$ cat src/rtl/tournament_select_if.sv
// Fitness write-back, tournament request and result bundle for tournament_select.
// master side = fitness_eval / GA controller, slave side = the selection stage.
interface tournament_select_if #(
  parameter int SELF_FIT_LENGTH = 10,
  parameter int IDX_WIDTH       = 6
);
  logic                       gen_clear_i;
  logic                       fit_valid_i;
  logic [IDX_WIDTH-1:0]       fit_idx_i;
  logic [SELF_FIT_LENGTH-1:0] fit_energy_i;
  logic                       fit_done_i;
  logic                       sel_req_i;
  logic [IDX_WIDTH-1:0]       cand_a_i;
  logic [IDX_WIDTH-1:0]       cand_b_i;
  logic                       ready_ff_o;
  logic                       sel_valid_ff_o;
  logic [IDX_WIDTH-1:0]       sel_idx_ff_o;
  logic [SELF_FIT_LENGTH-1:0] sel_energy_ff_o;
  logic [IDX_WIDTH-1:0]       best_idx_ff_o;
  logic [SELF_FIT_LENGTH-1:0] best_energy_ff_o;

  modport master (
    output gen_clear_i, fit_valid_i, fit_idx_i, fit_energy_i, fit_done_i,
           sel_req_i, cand_a_i, cand_b_i,
    input  ready_ff_o, sel_valid_ff_o, sel_idx_ff_o, sel_energy_ff_o,
           best_idx_ff_o, best_energy_ff_o
  );

  modport slave (
    input  gen_clear_i, fit_valid_i, fit_idx_i, fit_energy_i, fit_done_i,
           sel_req_i, cand_a_i, cand_b_i,
    output ready_ff_o, sel_valid_ff_o, sel_idx_ff_o, sel_energy_ff_o,
           best_idx_ff_o, best_energy_ff_o
  );
endinterface

$ cat src/rtl/tournament_select.sv
// Stores per-individual energies, tracks the lowest, then serves binary tournaments (lower wins).
// Latency 1 for write->best and request->result; no backpressure, one request per cycle in SELECT.
module tournament_select #(
  parameter int SELF_FIT_LENGTH = 10,
  parameter int POP_SIZE        = 50,
  parameter int IDX_WIDTH       = 6
) (
  input logic                clk_i,
  input logic                rst_n,
  tournament_select_if.slave bus
);

  typedef enum logic {S_LOAD = 1'b0, S_SELECT = 1'b1} state_e;

  localparam logic [SELF_FIT_LENGTH-1:0] E_MAX   = '1;
  localparam logic [IDX_WIDTH:0]         POP_LIM = (IDX_WIDTH+1)'(POP_SIZE);

  state_e                     state_q, state_d;
  logic [SELF_FIT_LENGTH-1:0] mem_q [POP_SIZE];
  logic [SELF_FIT_LENGTH-1:0] mem_d [POP_SIZE];
  logic [POP_SIZE-1:0]        loaded_q, loaded_d;
  logic                       ready_q, ready_d;
  logic                       sel_valid_q, sel_valid_d;
  logic [IDX_WIDTH-1:0]       sel_idx_q, sel_idx_d;
  logic [SELF_FIT_LENGTH-1:0] sel_energy_q, sel_energy_d;
  logic [IDX_WIDTH-1:0]       best_idx_q, best_idx_d;
  logic [SELF_FIT_LENGTH-1:0] best_energy_q, best_energy_d;

  logic                       wr_en;
  logic                       a_ok, b_ok, a_wins;
  logic [SELF_FIT_LENGTH-1:0] a_energy, b_energy;

  always_comb begin
    wr_en = (state_q == S_LOAD) && bus.fit_valid_i && ({1'b0, bus.fit_idx_i} < POP_LIM);

    // Invalid candidates read as all-ones and can only win when the other side is invalid too.
    a_ok     = ({1'b0, bus.cand_a_i} < POP_LIM) && loaded_q[bus.cand_a_i];
    b_ok     = ({1'b0, bus.cand_b_i} < POP_LIM) && loaded_q[bus.cand_b_i];
    a_energy = a_ok ? mem_q[bus.cand_a_i] : E_MAX;
    b_energy = b_ok ? mem_q[bus.cand_b_i] : E_MAX;
    a_wins   = !b_ok || (a_ok && (a_energy <= b_energy));

    state_d       = state_q;
    mem_d         = mem_q;
    loaded_d      = loaded_q;
    sel_valid_d   = 1'b0;
    sel_idx_d     = sel_idx_q;
    sel_energy_d  = sel_energy_q;
    best_idx_d    = best_idx_q;
    best_energy_d = best_energy_q;

    if (bus.gen_clear_i) begin
      state_d       = S_LOAD;
      loaded_d      = '0;
      best_idx_d    = '0;
      best_energy_d = E_MAX;
    end else if (state_q == S_LOAD) begin
      if (wr_en) begin
        mem_d[bus.fit_idx_i]    = bus.fit_energy_i;
        loaded_d[bus.fit_idx_i] = 1'b1;
        if (bus.fit_energy_i < best_energy_q) begin
          best_idx_d    = bus.fit_idx_i;
          best_energy_d = bus.fit_energy_i;
        end
      end
      // The write on this edge counts towards completion.
      if ((&loaded_d) || bus.fit_done_i) begin
        state_d = S_SELECT;
      end
    end else if (bus.sel_req_i) begin
      sel_valid_d  = 1'b1;
      sel_idx_d    = a_wins ? bus.cand_a_i : bus.cand_b_i;
      sel_energy_d = a_wins ? a_energy : b_energy;
    end

    ready_d = (state_d == S_SELECT);
  end

  always_ff @(posedge clk_i) begin
    if (!rst_n) begin
      state_q       <= S_LOAD;
      loaded_q      <= '0;
      ready_q       <= 1'b0;
      sel_valid_q   <= 1'b0;
      sel_idx_q     <= '0;
      sel_energy_q  <= '0;
      best_idx_q    <= '0;
      best_energy_q <= E_MAX;
    end else begin
      state_q       <= state_d;
      loaded_q      <= loaded_d;
      ready_q       <= ready_d;
      sel_valid_q   <= sel_valid_d;
      sel_idx_q     <= sel_idx_d;
      sel_energy_q  <= sel_energy_d;
      best_idx_q    <= best_idx_d;
      best_energy_q <= best_energy_d;
    end
  end

  // Energy storage is qualified by the loaded bits, so it needs no reset.
  always_ff @(posedge clk_i) begin
    mem_q <= mem_d;
  end

  assign bus.ready_ff_o       = ready_q;
  assign bus.sel_valid_ff_o   = sel_valid_q;
  assign bus.sel_idx_ff_o     = sel_idx_q;
  assign bus.sel_energy_ff_o  = sel_energy_q;
  assign bus.best_idx_ff_o    = best_idx_q;
  assign bus.best_energy_ff_o = best_energy_q;

endmodule
$ cat src/flat_wrapper.sv
// flat-port wrapper written by rule: the top's interface ports become plain ports
module tournament_select_flat 
#(
  parameter int SELF_FIT_LENGTH = 10,
  parameter int POP_SIZE        = 50,
  parameter int IDX_WIDTH       = 6
)
  (clk_i, rst_n, bus_gen_clear_i, bus_fit_valid_i, bus_fit_idx_i, bus_fit_energy_i, bus_fit_done_i, bus_sel_req_i, bus_cand_a_i, bus_cand_b_i, bus_ready_ff_o, bus_sel_valid_ff_o, bus_sel_idx_ff_o, bus_sel_energy_ff_o, bus_best_idx_ff_o, bus_best_energy_ff_o);
  tournament_select_if #(.SELF_FIT_LENGTH(SELF_FIT_LENGTH), .IDX_WIDTH(IDX_WIDTH)) bus_i ();
  input logic clk_i;
  input logic rst_n;
  input wire logic [$bits(bus_i.gen_clear_i)-1:0] bus_gen_clear_i;
  input wire logic [$bits(bus_i.fit_valid_i)-1:0] bus_fit_valid_i;
  input wire logic [$bits(bus_i.fit_idx_i)-1:0] bus_fit_idx_i;
  input wire logic [$bits(bus_i.fit_energy_i)-1:0] bus_fit_energy_i;
  input wire logic [$bits(bus_i.fit_done_i)-1:0] bus_fit_done_i;
  input wire logic [$bits(bus_i.sel_req_i)-1:0] bus_sel_req_i;
  input wire logic [$bits(bus_i.cand_a_i)-1:0] bus_cand_a_i;
  input wire logic [$bits(bus_i.cand_b_i)-1:0] bus_cand_b_i;
  output wire logic [$bits(bus_i.ready_ff_o)-1:0] bus_ready_ff_o;
  output wire logic [$bits(bus_i.sel_valid_ff_o)-1:0] bus_sel_valid_ff_o;
  output wire logic [$bits(bus_i.sel_idx_ff_o)-1:0] bus_sel_idx_ff_o;
  output wire logic [$bits(bus_i.sel_energy_ff_o)-1:0] bus_sel_energy_ff_o;
  output wire logic [$bits(bus_i.best_idx_ff_o)-1:0] bus_best_idx_ff_o;
  output wire logic [$bits(bus_i.best_energy_ff_o)-1:0] bus_best_energy_ff_o;
  assign bus_i.gen_clear_i = bus_gen_clear_i;
  assign bus_i.fit_valid_i = bus_fit_valid_i;
  assign bus_i.fit_idx_i = bus_fit_idx_i;
  assign bus_i.fit_energy_i = bus_fit_energy_i;
  assign bus_i.fit_done_i = bus_fit_done_i;
  assign bus_i.sel_req_i = bus_sel_req_i;
  assign bus_i.cand_a_i = bus_cand_a_i;
  assign bus_i.cand_b_i = bus_cand_b_i;
  assign bus_ready_ff_o = bus_i.ready_ff_o;
  assign bus_sel_valid_ff_o = bus_i.sel_valid_ff_o;
  assign bus_sel_idx_ff_o = bus_i.sel_idx_ff_o;
  assign bus_sel_energy_ff_o = bus_i.sel_energy_ff_o;
  assign bus_best_idx_ff_o = bus_i.best_idx_ff_o;
  assign bus_best_energy_ff_o = bus_i.best_energy_ff_o;
  tournament_select #(.SELF_FIT_LENGTH(SELF_FIT_LENGTH), .POP_SIZE(POP_SIZE), .IDX_WIDTH(IDX_WIDTH)) u_core (.clk_i(clk_i), .rst_n(rst_n), .bus(bus_i));
endmodule
$ cat config.mk
export PLATFORM = asap7
export DESIGN_NAME = tournament_select_flat
export DESIGN_NICKNAME = d
export VERILOG_FILES = /design/src/rtl/tournament_select_if.sv /design/src/rtl/tournament_select.sv /design/src/flat_wrapper.sv
export SDC_FILE = /design/constraint.sdc
export NUM_CORES = 1
export LEC_CHECK = 0
export ABC_AREA = 1
export BUFFER_PORTS_ARGS = -buffer_cell BUFx2_ASAP7_75t_R
export CORE_UTILIZATION = 35
export CORNER = BC
export DETAILED_ROUTE_END_ITERATION = 7
export PLACE_DENSITY = 0.6
export SLEW_MARGIN = 20
export SYNTH_ARGS = -nofsm -noshare
export SYNTH_HDL_FRONTEND = slang
export SYNTH_SLANG_ARGS = --single-unit
$ cat constraint.sdc
# times in ps, capacitances in fF
create_clock -name clk_i -period 871 [get_ports clk_i]
set_input_delay 43.55 -clock clk_i [delete_from_list [all_inputs] [get_ports clk_i]]
set_output_delay 43.55 -clock clk_i [all_outputs]
set_load 5 [all_outputs]
==> run metrics, run 1 <==
status=finished clean; Routed WL=around 16 mm; pre-CTS setup slack=242 ps; Peak VDD IR=around 2 mV; CP max-delay cell=AOI21x1; post-cts resize count=0; Avg Inst Size Synth=approximately 0.12 um^2; core area=1600 um^2; H-tree depth=2; flops & latches, synth=between 500 and 600; DRT antenna net count=0; ratio of cells with drive above 1 in the final layout=0.131; Mapped Area=roughly 560 um^2; antenna cell count=0; Power Density=roughly 5000 nW/um^2; Final Cycle Share=0.670; wire length per cell=3.25 um; TritonCTS buffer count=36; crit path cell chain=BUFx8 > INVx6 > BUFx16f > BUFx3 > AO21x1 > AOI21x1 > OAI21x1 > NAND2x1 > AOI21x1 > INVx1 > OAI21x1 > NAND2x1 > NAND2x1 > NAND2x1 > NOR2x1 > NAND2x2 > NOR2x1 > NAND2x1 > OAI21x1 > AOI21x1 > AOI21x1 > NAND2x1 > AOI21x1; predominant post-synthesis flop cell=DFFHQNx1; post-detail-place hpwl=10.4 mm; number of cells on the worst reg-to-reg path=20; first-pass GRT wire length=about 23 mm; Synth top area share=0.303; die height=~42 um; Root Buffer=BUFx8; effective utilization at floorplan=0.352; Slew headroom=0.261; CP Depth=23; Setup Buffers After CTS=0; overall overflow remaining after global route=0; Max Cap Violations=0; required time worst endpoint=around 940 ps; Worst Path Max Fanout=about 110; crit path DAT=~650 ps; gpl congestion=0.592; Worst Setup Slack, final=287 ps; WL M4=~1.7 mm; R2R Path Start=u_core.loaded_q[2]; Critical Path Sink Type=register; wire length on M2=around 6.7 mm; HP Class=in2reg; Die X=around 42 um; Clock Pin Slew Worst Setup and Hold Paths=~15 ps; number of global-route vias before repair=between 30000 and 40000; Slew Limit Fails=0; worst-margin pin slew=237 ps; CP most frequent cell=NAND2x1; Clock Latency Late Sink=about 80 ps; dpl cell area=approximately 550 um^2; RSZ-0062 raised after global routing=false; Pwr Total=between 2 and 3 mW; Final setup viols=0; hold depth=4; Yosys cell types=41; clk sinks=584; Worst Skew=about 9.6 ps; largest stage delay on the critical path=57 ps; register area share after synthesis=0.303; critical path type=in2reg; drt drc=0; Hold Violations, Final=0; Area growth syn-to-layout=0.723%; largest net degree at the start of global routing=between 100 and 150; M3 WL=~7.5 mm; commonest cells after routing, fill and taps aside=NOR2x1 (1032), AO21x1 (754), DFFHQNx1 (584); post-synthesis compound-gate area fraction=0.325; min cycle time layout=about 600 ps; Buf/Inv on CP=5; Crit path max-delay family=compound AO/OA/AOI/OAI gates; simple-gate area share of the yosys netlist=0.282; Sum Neg Setup Slack=0 ps; startpoint types=input pin; XOR/XNOR Fraction of Synth Area=0.00293; combinational family with the most area after synthesis=compound AO/OA/AOI/OAI gates; Final #Nets=about 4600; Ys Warns=1; iteration-0 DRC count of the detailed router=630; I/O pin cnt=roughly 70; DR pass1 iterations=4; Post-Synthesis Cells=4771; Mapped Nets=roughly 4800; Max Freq=around 1700 MHz; total track usage=0.107; hold wc startpoint=bus_fit_idx_i[2]; die area=between 1500 and 2000 um^2; CTS tree=done; largest area contributor in the netlist=DFFHQNx1; post-layout instance area=approximately 570 um^2; Cell Rows=around 150; static leakage=between 300 and 400 nW; CP startpoint=bus_cand_b_i[0]; Vias/cell=8.27; async set-reset flop share out of synthesis=0; commonest non-fill, non-tap cell in the layout=NOR2x1; ranking of synthesized cells by area=DFFHQNx1 (30%), NOR2x1 (16%), AO21x1 (12%), OAI21x1 (8.5%), AOI21x1 (7.2%); clk buf depth=3; PortBufs=67; vias post-DR=between 40000 and 50000; post-synthesis adder-cell area fraction=0.000467
## worst paths after layout
path / endpoint / slack [ps]
max: u_core.bus.sel_idx_ff_o[5] / 287
min: u_core.bus.best_idx_ff_o[2] / 12
max reg2reg: u_core.bus.sel_idx_ff_o[5] / 437
min reg2reg: u_core.loaded_q[2] / 40
## routing by layer
metal,GRT usage,part of all wire
M2,0.275,0.41
M3,0.207,0.47
M4,0.0271,0.11
M5,0.0110,0.013
M6,0,0.00093
M7,0,0
## metrics by stage
stage | util | hold WS (ps) | cells
final | 0.354 | 12.1 | 4952
after global routing | 0.354 | 5.38 | 4952
after CTS | 0.353 | 4.33 | 4944
after detailed placement | 0.342 | 40.3 | 4855
after global placement | 0.342 | 40.2 | 4855
after floorplan | - | 37.9 | 4771
## worst min-delay path: cells and delay by family
kind	cells	cell delay, ps
compound gates	1	16
buf+inv	3	41
## kinds of logic (layout without fill, tap and decap cells)
logic type / count (synthesis) / after routing
buffers and inverters: 682 / 492
adders and majority gates: 2 / 2
xor gates and xnor gates: 10 / 10
and+or+nand+nor: 1772 / 1772
DFF: 584 / 584
AOI/OAI and AO/OA: 1721 / 1721
## power breakdown
part           leakage [nW]  internal, mW  switching (mW)
clock network          14.2         0.436           0.409
logic                   238         0.300           0.390
registers              79.3          1.17           0.112
total                   332          1.91           0.911
## what timing repair did
action / in CTS / in global routing
endpoints found under the setup margin: 0 / 0
hold buffers: 25 / 0
endpoints found under the hold margin: 13 / 0
## synthesized netlist by cell type (9+ instances only)
cell / instances
AND2x2: 223
AND3x1: 35
AO21x1: 754
AOI211x1: 89
AOI21x1: 348
BUFx2: 247
BUFx3: 72
BUFx4f: 28
BUFx6f: 38
DFFHQNx1: 584
INVx1: 270
NAND2x1: 401
NAND2x2: 10
NAND3x1: 18
NOR2x1: 1032
NOR2x2: 9
OA211x2: 10
OA21x2: 96
OAI21x1: 412
OR2x2: 16
OR4x1: 11
## flip-flops by register name, summed over array words and instances, names as in the netlist
name and count:
u_core.bus.sel_energy_ff_o 10, u_core.bus.sel_valid_ff_o 1, u_core.bus.best_idx_ff_o 6, u_core.loaded_q 50, u_core.bus.sel_idx_ff_o 6, u_core.mem_q 500, u_core.bus.best_energy_ff_o 10, u_core.state_q 1
## area by class of cell
cell class                      count  area (um^2)
Fill cell                        7562         1030
Multi-Input combinational cell   3505          344
Sequential cell                   584          170
Timing Repair Buffer              147         14.0
Clock buffer                       51         13.3
Inverter                          281         12.8
Tap cell                          371         10.8
Clock inverter                     13         1.60
Power figures use the tool's default switching activity.
==> inputs of run 2 (changes only) <==
==> constraint.sdc (replaced) <==
# times in ps, capacitances in fF
create_clock -name clk_i -period 609 [get_ports clk_i]
set_input_delay 30.45 -clock clk_i [delete_from_list [all_inputs] [get_ports clk_i]]
set_output_delay 30.45 -clock clk_i [all_outputs]
set_load 5 [all_outputs]
==> run 2 against run 1 <==
Net effect:
- wire length up 0.83%
- clock power grew 37%
- global-route usage grew 0.093 points
- non-clock buffer count rose by 31
- final cell count is 0.57% higher
- count of clock-buffer cells in the layout up 3
- sequential power increased by 43%
- highest routed layer is now M7
- utilization rose by 0.089 points
==> run metrics, run 2 (synthesis results as in run 1) <==
gpl congestion=approximately 0.6; H-tree depth=2; Routed WL=16.3 mm; Final setup viols=0; ratio of cells with drive above 1 in the final layout=0.136; Hold Violations, Final=0; Max Cap Violations=0; register with the most flip-flops=u_core.mem_q; wire length per cell=3.26 um; Vias/cell=~8.3; Core Util, Final=0.355; HP Class=in2reg; critical path type=in2reg; Sum Neg Setup Slack=0 ps; effective utilization at floorplan=0.352; clk buf depth=3; Final Non-Filler Cells=4980; die area=~1800 um^2; Area growth syn-to-layout=0.977%; number of global-route vias before repair=approximately 35000; Max Freq=slightly above 2000 MHz; worst-margin pin slew=275 ps; drt drc=0; TritonCTS buffer count=35; die height=about 42 um; DR pass1 iterations=4; Top Registers=u_core.mem_q x500, u_core.loaded_q x50; static leakage=332 nW; overall overflow remaining after global route=0; Worst Path Max Fanout=55; total track usage=0.108; post-layout instance area=568 um^2; Final Cycle Share=0.810; Worst Skew=just over 10 ps; Cell Rows=148; placed instance count=slightly below 5000; DRT antenna net count=0; iteration-0 DRC count of the detailed router=about 760; commonest cells after routing, fill and taps aside=NOR2x1 (1032), AO21x1 (754), DFFHQNx1 (584); Peak VDD IR=2.83 mV; first-pass GRT wire length=23.0 mm; Setup Buffers After CTS=0; Clock Pin Slew Worst Setup and Hold Paths=15 ps; Final #Nets=between 4000 and 5000; dpl cell area=~550 um^2; required time worst endpoint=666 ps; number of flip-flops in the largest register=500; clk sinks=about 600; crit path DAT=about 550 ps; core area=approximately 1600 um^2; Hold WS=between 3 and 4 ps; PortBufs=67; RSZ-0062 raised after global routing=false; post-cts resize count=0; min cycle time layout=between 400 and 500 ps; status=finished clean; Power Density=approximately 7000 nW/um^2; Slew headroom=0.142; commonest non-fill, non-tap cell in the layout=NOR2x1; Critical Path Sink Type=register; largest net degree at the start of global routing=between 100 and 150; post-detail-place hpwl=10.6 mm; Clock Latency Late Sink=between 70 and 80 ps; Root Buffer=BUFx8; antenna cell count=0; Slew Limit Fails=0; vias post-DR=approximately 41000; Die X=~42 um; I/O pin cnt=approximately 70; CTS tree=done; startpoint types=input pin
## run 2: critical path, stage by stage
cell and delay (ps):
BUFx3 32, INVx5 45, NAND2x2 65, NOR2x2 34
AND2x2 26, AOI21x1 11, OAI21x1 44, NAND2x1 40
XOR2x2 34, NOR2x2 13, NAND2x2 14, NOR3x1 14
AOI21x1 13, OAI21x1 40, NAND2x1 23, NAND2x1 10
AOI21x1 10
## run 2: final cells by class
| class | instances | area (um^2) |
|---|---|---|
| Clock buffer | 54 | 13.1 |
| Clock inverter | 7 | 0.919 |
| Fill cell | 7612 | 1030 |
| Inverter | 281 | 12.8 |
| Multi-Input combinational cell | 3505 | 344 |
| Sequential cell | 584 | 170 |
| Tap cell | 371 | 10.8 |
| Timing Repair Buffer | 178 | 16.3 |
## run 2: path summary, 6_finish.rpt
path	from	endpoint	slack, ps	depth (start not counted)
min	bus_fit_energy_i[0]	u_core.mem_q[100]	4	2
min reg2reg	u_core.loaded_q[2]	u_core.loaded_q[2]	42	1
max	bus_cand_a_i[1]	u_core.bus.sel_idx_ff_o[2]	115	17
max reg2reg	u_core.loaded_q[2]	u_core.bus.sel_idx_ff_o[2]	185	19
## run 2: power breakdown
| group | internal, mW | total [mW] | switching (mW) |
|---|---|---|---|
| registers | 1.68 | 1.84 | 0.159 |
| logic | 0.426 | 0.987 | 0.561 |
| clock network | 0.597 | 1.16 | 0.559 |
| total | 2.70 | 3.98 | 1.28 |
## run 2: timing repair
item	CTS	global route
hold endpoints to repair	14	0
setup endpoints to repair	0	0
hold buffers	33	0
## run 2: through the flow
step	setup slack (ps)	power (mW)
after floorplan	252	2.74
after global placement	71.5	2.85
after detailed placement	69.6	2.85
after CTS	147	3.97
after global routing	112	4.07
final	115	3.98
## run 2: routing by layer
metal	global-route usage	wire (um)	up-vias
M7	0	1	-
M5	0.0120	220	10
M4	0.0303	1860	149
M1	-	-	15200
M3	0.208	7460	2615
M6	0	20	2
M2	0.276	6680	23400
